## config.mk

```make
export PLATFORM = ihp-sg13g2
export DESIGN_NAME = mul_bist_ctrl
export DESIGN_NICKNAME = d
export VERILOG_FILES = /design/src/rtl/mul_bist_ctrl.sv
export SDC_FILE = /design/constraint.sdc
export NUM_CORES = 1
export LEC_CHECK = 0
export ABC_AREA = 1
export CORE_ASPECT_RATIO = 2
export CORE_MARGIN = 30
export CORE_UTILIZATION = 56
export DETAILED_ROUTE_END_ITERATION = 6
export DONT_BUFFER_PORTS = 1
export GPL_TIMING_DRIVEN = 0
export PLACE_DENSITY = 0.78
export RECOVER_POWER = 50
export SYNTH_ARGS = -nofsm -noshare
export SYNTH_HDL_FRONTEND = slang
export SYNTH_SLANG_ARGS = --single-unit
```

## constraint.sdc

```tcl
create_clock -name clk -period 1.7 [get_ports clk]
set_clock_uncertainty 0.15 [all_clocks]
set_input_delay 0.425 -clock clk [delete_from_list [all_inputs] [get_ports clk]]
set_output_delay 0.425 -clock clk [all_outputs]
set_load 0.02 [all_outputs]
```

## src/rtl/mul_bist_ctrl.sv

```systemverilog
// BIST controller: loads operand LFSRs, streams num_vec vectors through the multiplier and folds products into a rotate-XOR signature.
// Start-to-done is num_vec+LAT+3 cycles; there is no backpressure, start is ignored while busy and abort overrides every transition.
module mul_bist_ctrl #(
    parameter int N     = 32,
    parameter int CNT_W = 16,
    parameter int LAT   = 2
) (
    input  logic             clk,
    input  logic             rst_n,
    input  logic             start,
    input  logic             abort,
    input  logic [CNT_W-1:0] num_vec,
    input  logic [N-1:0]     seed_a,
    input  logic [N-1:0]     seed_b,
    input  logic [N-1:0]     mask,
    input  logic [2*N-1:0]   golden,
    input  logic [2*N-1:0]   prod,
    output logic             lfsr_rst,
    output logic [N-1:0]     lfsr_seed_a,
    output logic [N-1:0]     lfsr_seed_b,
    output logic [N-1:0]     lfsr_mask,
    output logic             vec_valid,
    output logic [2*N-1:0]   sig,
    output logic             busy,
    output logic             done,
    output logic             pass
);

    typedef enum logic [2:0] {IDLE, LOAD, RUN, DRAIN, CHECK} state_t;

    localparam logic [CNT_W-1:0] CNT_ONE    = 1;
    localparam logic [2:0]       DRAIN_LAST = 3'((LAT > 0) ? LAT - 1 : 0);

    state_t             state;
    state_t             state_nxt;
    logic [CNT_W-1:0]   num_vec_q;
    logic [CNT_W-1:0]   cnt;
    logic [2:0]         dcnt;
    logic [2*N-1:0]     golden_q;
    logic               vld_d;
    logic               abort_hit;

    assign abort_hit = abort && (state != IDLE);

    always_ff @(posedge clk or negedge rst_n) begin
        if (!rst_n) begin
            state <= IDLE;
        end else begin
            state <= state_nxt;
        end
    end

    always_comb begin
        state_nxt = state;
        unique case (state)
            IDLE:    if (start) state_nxt = LOAD;
            LOAD: begin
                if (num_vec_q != '0)   state_nxt = RUN;
                else                   state_nxt = (LAT == 0) ? CHECK : DRAIN;
            end
            RUN:     if (cnt == num_vec_q - CNT_ONE) state_nxt = (LAT == 0) ? CHECK : DRAIN;
            DRAIN:   if (dcnt == DRAIN_LAST) state_nxt = CHECK;
            CHECK:   state_nxt = IDLE;
            default: state_nxt = IDLE;
        endcase
        if (abort_hit) state_nxt = IDLE;
    end

    // LFSRs only step in RUN; every other state holds them in load.
    always_comb begin
        lfsr_rst  = (state != RUN);
        vec_valid = (state == RUN);
        busy      = (state != IDLE);
    end

    generate
        if (LAT == 0) begin : g_no_dly
            assign vld_d = vec_valid;
        end else begin : g_dly
            logic [LAT-1:0] dly;
            always_ff @(posedge clk or negedge rst_n) begin
                if (!rst_n) begin
                    dly <= '0;
                end else if (state == LOAD) begin
                    dly <= '0;
                end else begin
                    dly <= LAT'({dly, vec_valid});
                end
            end
            assign vld_d = dly[LAT-1];
        end
    endgenerate

    always_ff @(posedge clk or negedge rst_n) begin
        if (!rst_n) begin
            num_vec_q   <= '0;
            golden_q    <= '0;
            lfsr_seed_a <= '0;
            lfsr_seed_b <= '0;
            lfsr_mask   <= '0;
            cnt         <= '0;
            dcnt        <= '0;
            sig         <= '0;
            done        <= 1'b0;
            pass        <= 1'b0;
        end else begin
            done <= 1'b0;
            unique case (state)
                IDLE: begin
                    if (start) begin
                        num_vec_q   <= num_vec;
                        golden_q    <= golden;
                        lfsr_seed_a <= seed_a;
                        lfsr_seed_b <= seed_b;
                        lfsr_mask   <= mask;
                        pass        <= 1'b0;
                    end
                end
                LOAD: begin
                    cnt  <= '0;
                    dcnt <= '0;
                end
                RUN:   cnt  <= cnt + CNT_ONE;
                DRAIN: dcnt <= dcnt + 3'd1;
                CHECK: begin
                    pass <= (sig == golden_q);
                    done <= 1'b1;
                end
                default: ;
            endcase
            if (abort_hit) begin
                done <= 1'b1;
                pass <= 1'b0;
            end
            // Signature is frozen in IDLE so an aborted run cannot keep folding late products.
            if (state == LOAD) begin
                sig <= '0;
            end else if (vld_d && (state != IDLE)) begin
                sig <= {sig[2*N-2:0], sig[2*N-1]} ^ prod;
            end
        end
    end

endmodule

```

==> reports/metrics.cfg, run 1 <==
[detailed_routing]
dr_total_vias=8448
drc_errors=0
drt_iter0_markers=551
routed_wl_microns=55570
viasPerCell=6.673
ant_nets=0
wl_metal3_microns=30570
first_pass_iters=4
routedWlPerCell_microns=43.89
metal4_length_microns=1762
wl_metal2_microns=23130

[global_route]
antenna_found_initial=0
use_metal2=0.2113
grt.busiest_layer=Metal2
use_metal4=0.004413
grt_use_metal3=0.2024
track_usage=0.1049
gr-total-overflow=0
grt_pass1_wl_microns=76760
grt_start_max_net_pins=267
grt_pass1_vias=8826

[layout]
multi_input_area_sq_mm=0.007996
seq_area_sq_mm=0.01304
areaGrowthSynthToFinish_pct=13.86
final_area_sq_mm=0.02505
antennaDiodeCount=0
fill_cells=1733
layout-drive-gt1-share=0.1153
layout.nets=1505

[clock_network]
cts_sinks=266
clk_latency_ps=260
clk_pin_slew_ps=20
clockRootBuffer=buf_16
hold_buffers=0
cts_made_buffers=43
cts_buffer_depth=3
cts_tree=built
h-tree-depth=3

[yosys]
synth_area_leaders=dfrbpq_1 59%, mux2_1 11%, xor2_1 5.1%
syn_inst=1141
yosysTopAreaCellShare=0.5923
synth_top_area_cell=dfrbpq_1
syn_area_per_cell_sq_um=19.28
yosysUniqueCellTypes=29
synthesis.nets=1385
synth_warnings=1
ys_seq_area_frac=0.5923
ys_ff_latch=266
syn_area_sq_mm=0.02200

[pwr]
cellLeakagePower_nw=1077
power_mw=25.43
p_per_area_mw_per_mm2=1015
ir_drop_v=0.01020

[status]
violations=setup timing
status=finished, violations left

[critical_path]
start_kind=flip-flop
r2r_start=num_vec_q[0]
reg2reg_to=state[2]
ff2ff_setup_slack_ps=-120
arrival_ps=1800
cp.required_ps=1680
path_class=reg -> reg
cp-end-kind=flip-flop
ff2ff_path_depth=16
crit_fanout=4

[min_path]
holdPathStages=1
holdPathEnd=state[2]
hold_start=abort
hold_path_class=in -> reg

[place]
placed_area_sq_mm=0.02228
numPortBuffers=0
place_hpwl_microns=44160
place.gp.congestion=0.6307

[timing]
worst_pin_slew_ps=331.4
fin_ws_ps=-120.9
drv_fanout=0
fin_crit_sh=1.071
slew_violations=0
min_period_ps=1821
finalSetupViolations=4
hold_ws_ps=74.54
max_freq_mhz=549.2
rsz0062_at_grt=true
hold_violations=0
slew_headroom=0.8678

[floorplanning]
fp.coreArea_sq_mm=0.03907
dieArea_sq_mm=0.06812
rows=74
n_tap_cell=0
ios=409
die_h_microns=340.3
die_w_microns=200.2
initial_core_util=0.5632

[run]
cap_violations=0

## layout by cell type (no fill, tap or decap), drive strengths merged
master  instances
xor2           77
o21ai          82
nand2b          3
dfrbpq        266
nor4            5
a221oi          9
mux2          132
a22oi          18
nor2b           5
a21o            1
and4            1
buf           167
a21oi          61
or4             1
xnor2          24
nand2         147
nand4          17
nor2           80
nor3           10
nand3          26
inv           134
## cell type report
class                      count  area share
sequential                   266      0.5206
multi-input combinational    699      0.3192
clock buffer                  50     0.09053
inverter                     134     0.02984
timing repair buffer          77     0.02759
buffer                        40     0.01224
## timing repair
item / in CTS / in global routing
setup buffers: 27 / 12
setup endpoints to repair: 193 / 171
endpoints found under the hold margin: 0 / 0
pin swaps: 13 / 15
gates resized for setup: 47 / 31
## state kept, by name (all words and copies together) (netlist names)
signal	flops
cnt	16
dcnt	3
done	1
g_dly.dly	2
golden_q	64
lfsr_mask	32
lfsr_seed_a	32
lfsr_seed_b	32
num_vec_q	16
pass	1
sig	64
state	3
## worst max-delay path, stage by stage, from the launching register on
cell and delay, ps:
dfrbpq_2 190, nor2_2 70, nand4_1 140, nor3_2 130, nand3_1 100, buf_4 100, nor3_2 140, inv_2 90
nand2_2 50, nand2_2 50, nand2_1 40, nand2_1 70, nor2_2 50, nand3_1 120, nand2_2 70, nand2_2 60
nor3_2 70
## kinds of logic after synthesis
kind of cell	after synthesis	synth area share
and+or+nand+nor	295	0.1102
DFF	266	0.5923
buffers and inverters	176	0.04742
AOI/OAI and AO/OA	171	0.07460
muxes	132	0.1089
xor gates and xnor gates	101	0.06663
## cell usage after synthesis
cell,number
xnor2_1,24
nand2b_1,3
nor2_1,73
o21ai_1,82
a22oi_1,18
nand2_2,15
nand3_1,26
a21oi_2,1
a21o_1,1
nand4_1,17
inv_2,1
nor4_1,5
xor2_1,77
a21oi_1,60
nor3_1,7
inv_1,133
buf_1,41
dfrbpq_1,266
mux2_1,131
and4_1,1
a221oi_1,9
nor3_2,3
nor2b_2,2
nand2_1,132
buf_4,1
nor2_2,7
nor2b_1,3
mux2_2,1
or4_1,1
## where the power goes
| group | total (mW) | switching, mW | internal (mW) |
|---|---|---|---|
| clock | 6.20 | 1.93 | 4.27 |
| sequential | 14.4 | 2.38 | 12.0 |
| combinational | 4.85 | 2.46 | 2.38 |
| total | 25.4 | 6.78 | 18.7 |
## layer usage
layer   vias to the layer above  part of all wire
Metal1                     4245                 -
Metal2                     3996              0.42
Metal3                      203              0.55
Metal4                        4             0.032
Metal5                        -            0.0018
## stage by stage
step	std cells	TNS (ps)	util	setup WS [ps]
finish	1266	-318.1	0.6412	-120.9
floorplan	1141	-1.056	-	-1.056
CTS	1256	-483.5	0.6366	-179.9
global placement	1141	-13380	0.5632	-197.7
global route	1266	-4361	0.6412	-287.9
detailed placement	1179	-49830	0.5703	-440.4
## worst max-delay path by stage
stage	to	slack [ps]	startpoint
CTS	state[2]	-180	num_vec_q[0]
finish	state[2]	-120	num_vec_q[0]
floorplan	state[1]	-1	num_vec_q[1]
global route	state[2]	-290	num_vec_q[0]
global placement	state[1]	-200	num_vec_q[1]
detailed placement	sig[17]	-440	state[0]
No activity file was read; power rests on OpenSTA's default activity.
==> run 2, diff against run 1 <==
Settings changed: GPL_TIMING_DRIVEN 0 to not set.
==> reports/metrics.cfg, run 2 (synthesis results as in run 1) <==
[layout]
multi_input_area_sq_mm=0.007958
fill_cells=1762
final_cell_mix=261 x dfrbpq_1, 131 x mux2_1, 128 x inv_1
final_area_sq_mm=0.02515
reg.largest.list=golden_q x64, sig x64
layout.nets=1534
antennaDiodeCount=0
seq_area_sq_mm=0.01304
layout-drive-gt1-share=0.09189
areaGrowthSynthToFinish_pct=14.32
mostFrequentLayoutCell=dfrbpq_1

[global_route]
grt_start_max_net_pins=267
use_metal2=0.2017
antenna_found_initial=0
grt.busiest_layer=Metal2
grt_pass1_vias=8863
track_usage=0.09939
use_metal4=0.001471
grt_pass1_wl_microns=73710
grt_use_metal3=0.1937
gr-total-overflow=0

[critical_path]
reg2reg_to=state[1]
path_class=reg -> reg
ff2ff_path_depth=14
cp.required_ps=1700
arrival_ps=1840
start_kind=flip-flop
crit_fanout=4
ff2ff_setup_slack_ps=-140
cp-end-kind=flip-flop
r2r_start=num_vec_q[1]

[floorplanning]
initial_core_util=0.5632
die_h_microns=340.3
die_w_microns=200.2
dieArea_sq_mm=0.06812
fp.coreArea_sq_mm=0.03907
n_tap_cell=0
rows=74
ios=409

[status]
violations=setup timing
status=finished, violations left

[timing]
fin_crit_sh=1.085
rsz0062_at_grt=true
hold_violations=0
max_freq_mhz=542.4
fin_ws_ps=-143.7
drv_fanout=0
worst_pin_slew_ps=343.8
finalSetupViolations=5
slew_violations=0
hold_ws_ps=62.23
slew_headroom=0.8629
min_period_ps=1844

[detailed_routing]
first_pass_iters=4
routedWlPerCell_microns=40.81
routed_wl_microns=52850
drc_errors=0
drt_iter0_markers=511
viasPerCell=6.571
dr_total_vias=8509
ant_nets=0

[min_path]
hold_start=abort
holdPathStages=1
hold_path_class=in -> reg
holdPathEnd=state[2]

[pwr]
clkPwrFrac=0.245
p_per_area_mw_per_mm2=1004
pwr-share-comb=0.198
p_int_mw=18.63
seq_power_share=0.557
switchingPower_mw=6.630
cellLeakagePower_nw=1065
swShare=0.2625
ir_drop_v=0.01359

[run]
cap_violations=0

[clock_network]
clockRootBuffer=buf_16
clk_pin_slew_ps=20
hold_buffers=0
cts_tree=built
cts_buffer_depth=3
h-tree-depth=3
cts_sinks=266
cts_made_buffers=43
clk_latency_ps=270

[place]
placed_area_sq_mm=0.02276
place_hpwl_microns=42960
dpl_worst_slack_ps=-107.8
numPortBuffers=0
place.gp.congestion=0.6225

==> run 2: cell count changes in the layout (fill, tap and decap cells not counted), moves of 2 or more <==
| cell | previous run | this run |
|---|---|---|
| buf_1 | 78 | 125 |
| buf_2 | 28 | 15 |
| buf_4 | 9 | 4 |
| dfrbpq_1 | 259 | 261 |
| dfrbpq_2 | 7 | 5 |
| inv_1 | 126 | 128 |
| nor2_1 | 71 | 73 |
| nor2_2 | 9 | 7 |
| nor4_1 | 2 | 5 |
| nor4_2 | 3 | 0 |
==> run 2: critical path, stage by stage, from the launching register on <==
cell and delay [ps]:
dfrbpq_2 190, nor2_2 80, nand4_1 150, nor3_2 130, nand3_1 110, buf_4 100, nor3_2 150, nand2_2 110
nand2_2 50, nand3_1 90, a21oi_2 80, nand3_1 100, nand2_2 60, nand3_1 110, nand2_2 60
==> run 2: power by group through the flow <==
stage / clock network, mW / logic [mW] / registers [mW]
finish: 6.19 / 5.00 / 14.1
CTS: 6.22 / 4.99 / 14.1
detailed placement: 0 / 4.96 / 14.1
global route: 6.43 / 5.48 / 14.3
global placement: 0 / 4.75 / 14.1
floorplan: 0 / 3.38 / 13.7
==> run 2: layer usage <==
| layer | routed length, microns | vias up |
|---|---|---|
| Metal1 | - | 4288 |
| Metal2 | 22620 | 4010 |
| Metal3 | 29050 | 207 |
| Metal4 | 1128 | 4 |
| Metal5 | 56 | - |
==> run 2: stage by stage <==
step,cells,TNS (ps),util,total power [mW]
2_1_floorplan,1141,-1.056,-,17.12
3_3_place_gp,1233,-40.45,0.5826,18.84
3_5_place_dp,1233,-359.0,0.5826,19.11
4_1_cts,1285,-305.1,0.6415,25.34
5_1_grt,1295,-1769,0.6438,26.24
6_report,1295,-385.0,0.6438,25.26
==> run 2: final cells by class <==
class                   instances  area share
repair buffers                146     0.04566
inverters                     134     0.02943
clock buffers                  50     0.09016
flip-flops and latches        266      0.5184
multi-input cells             699      0.3164
==> run 2: worst max path at each step <==
stage	start	end	slack (ps)	cells past startpoint
5_1_grt	num_vec_q[1]	state[1]	-280	14
4_1_cts	num_vec_q[1]	state[1]	-120	14
3_5_place_dp	num_vec_q[4]	state[1]	-110	16
2_1_floorplan	num_vec_q[1]	state[1]	-1	17
3_3_place_gp	num_vec_q[1]	state[1]	-20	17
6_report	num_vec_q[1]	state[1]	-140	14
==> run 2: what timing repair did <==
action,CTS,global route
gates resized for setup,5,13
endpoints found under the hold margin,0,0
pin swaps,1,5
endpoints found under the setup margin,6,17
setup buffers,2,10
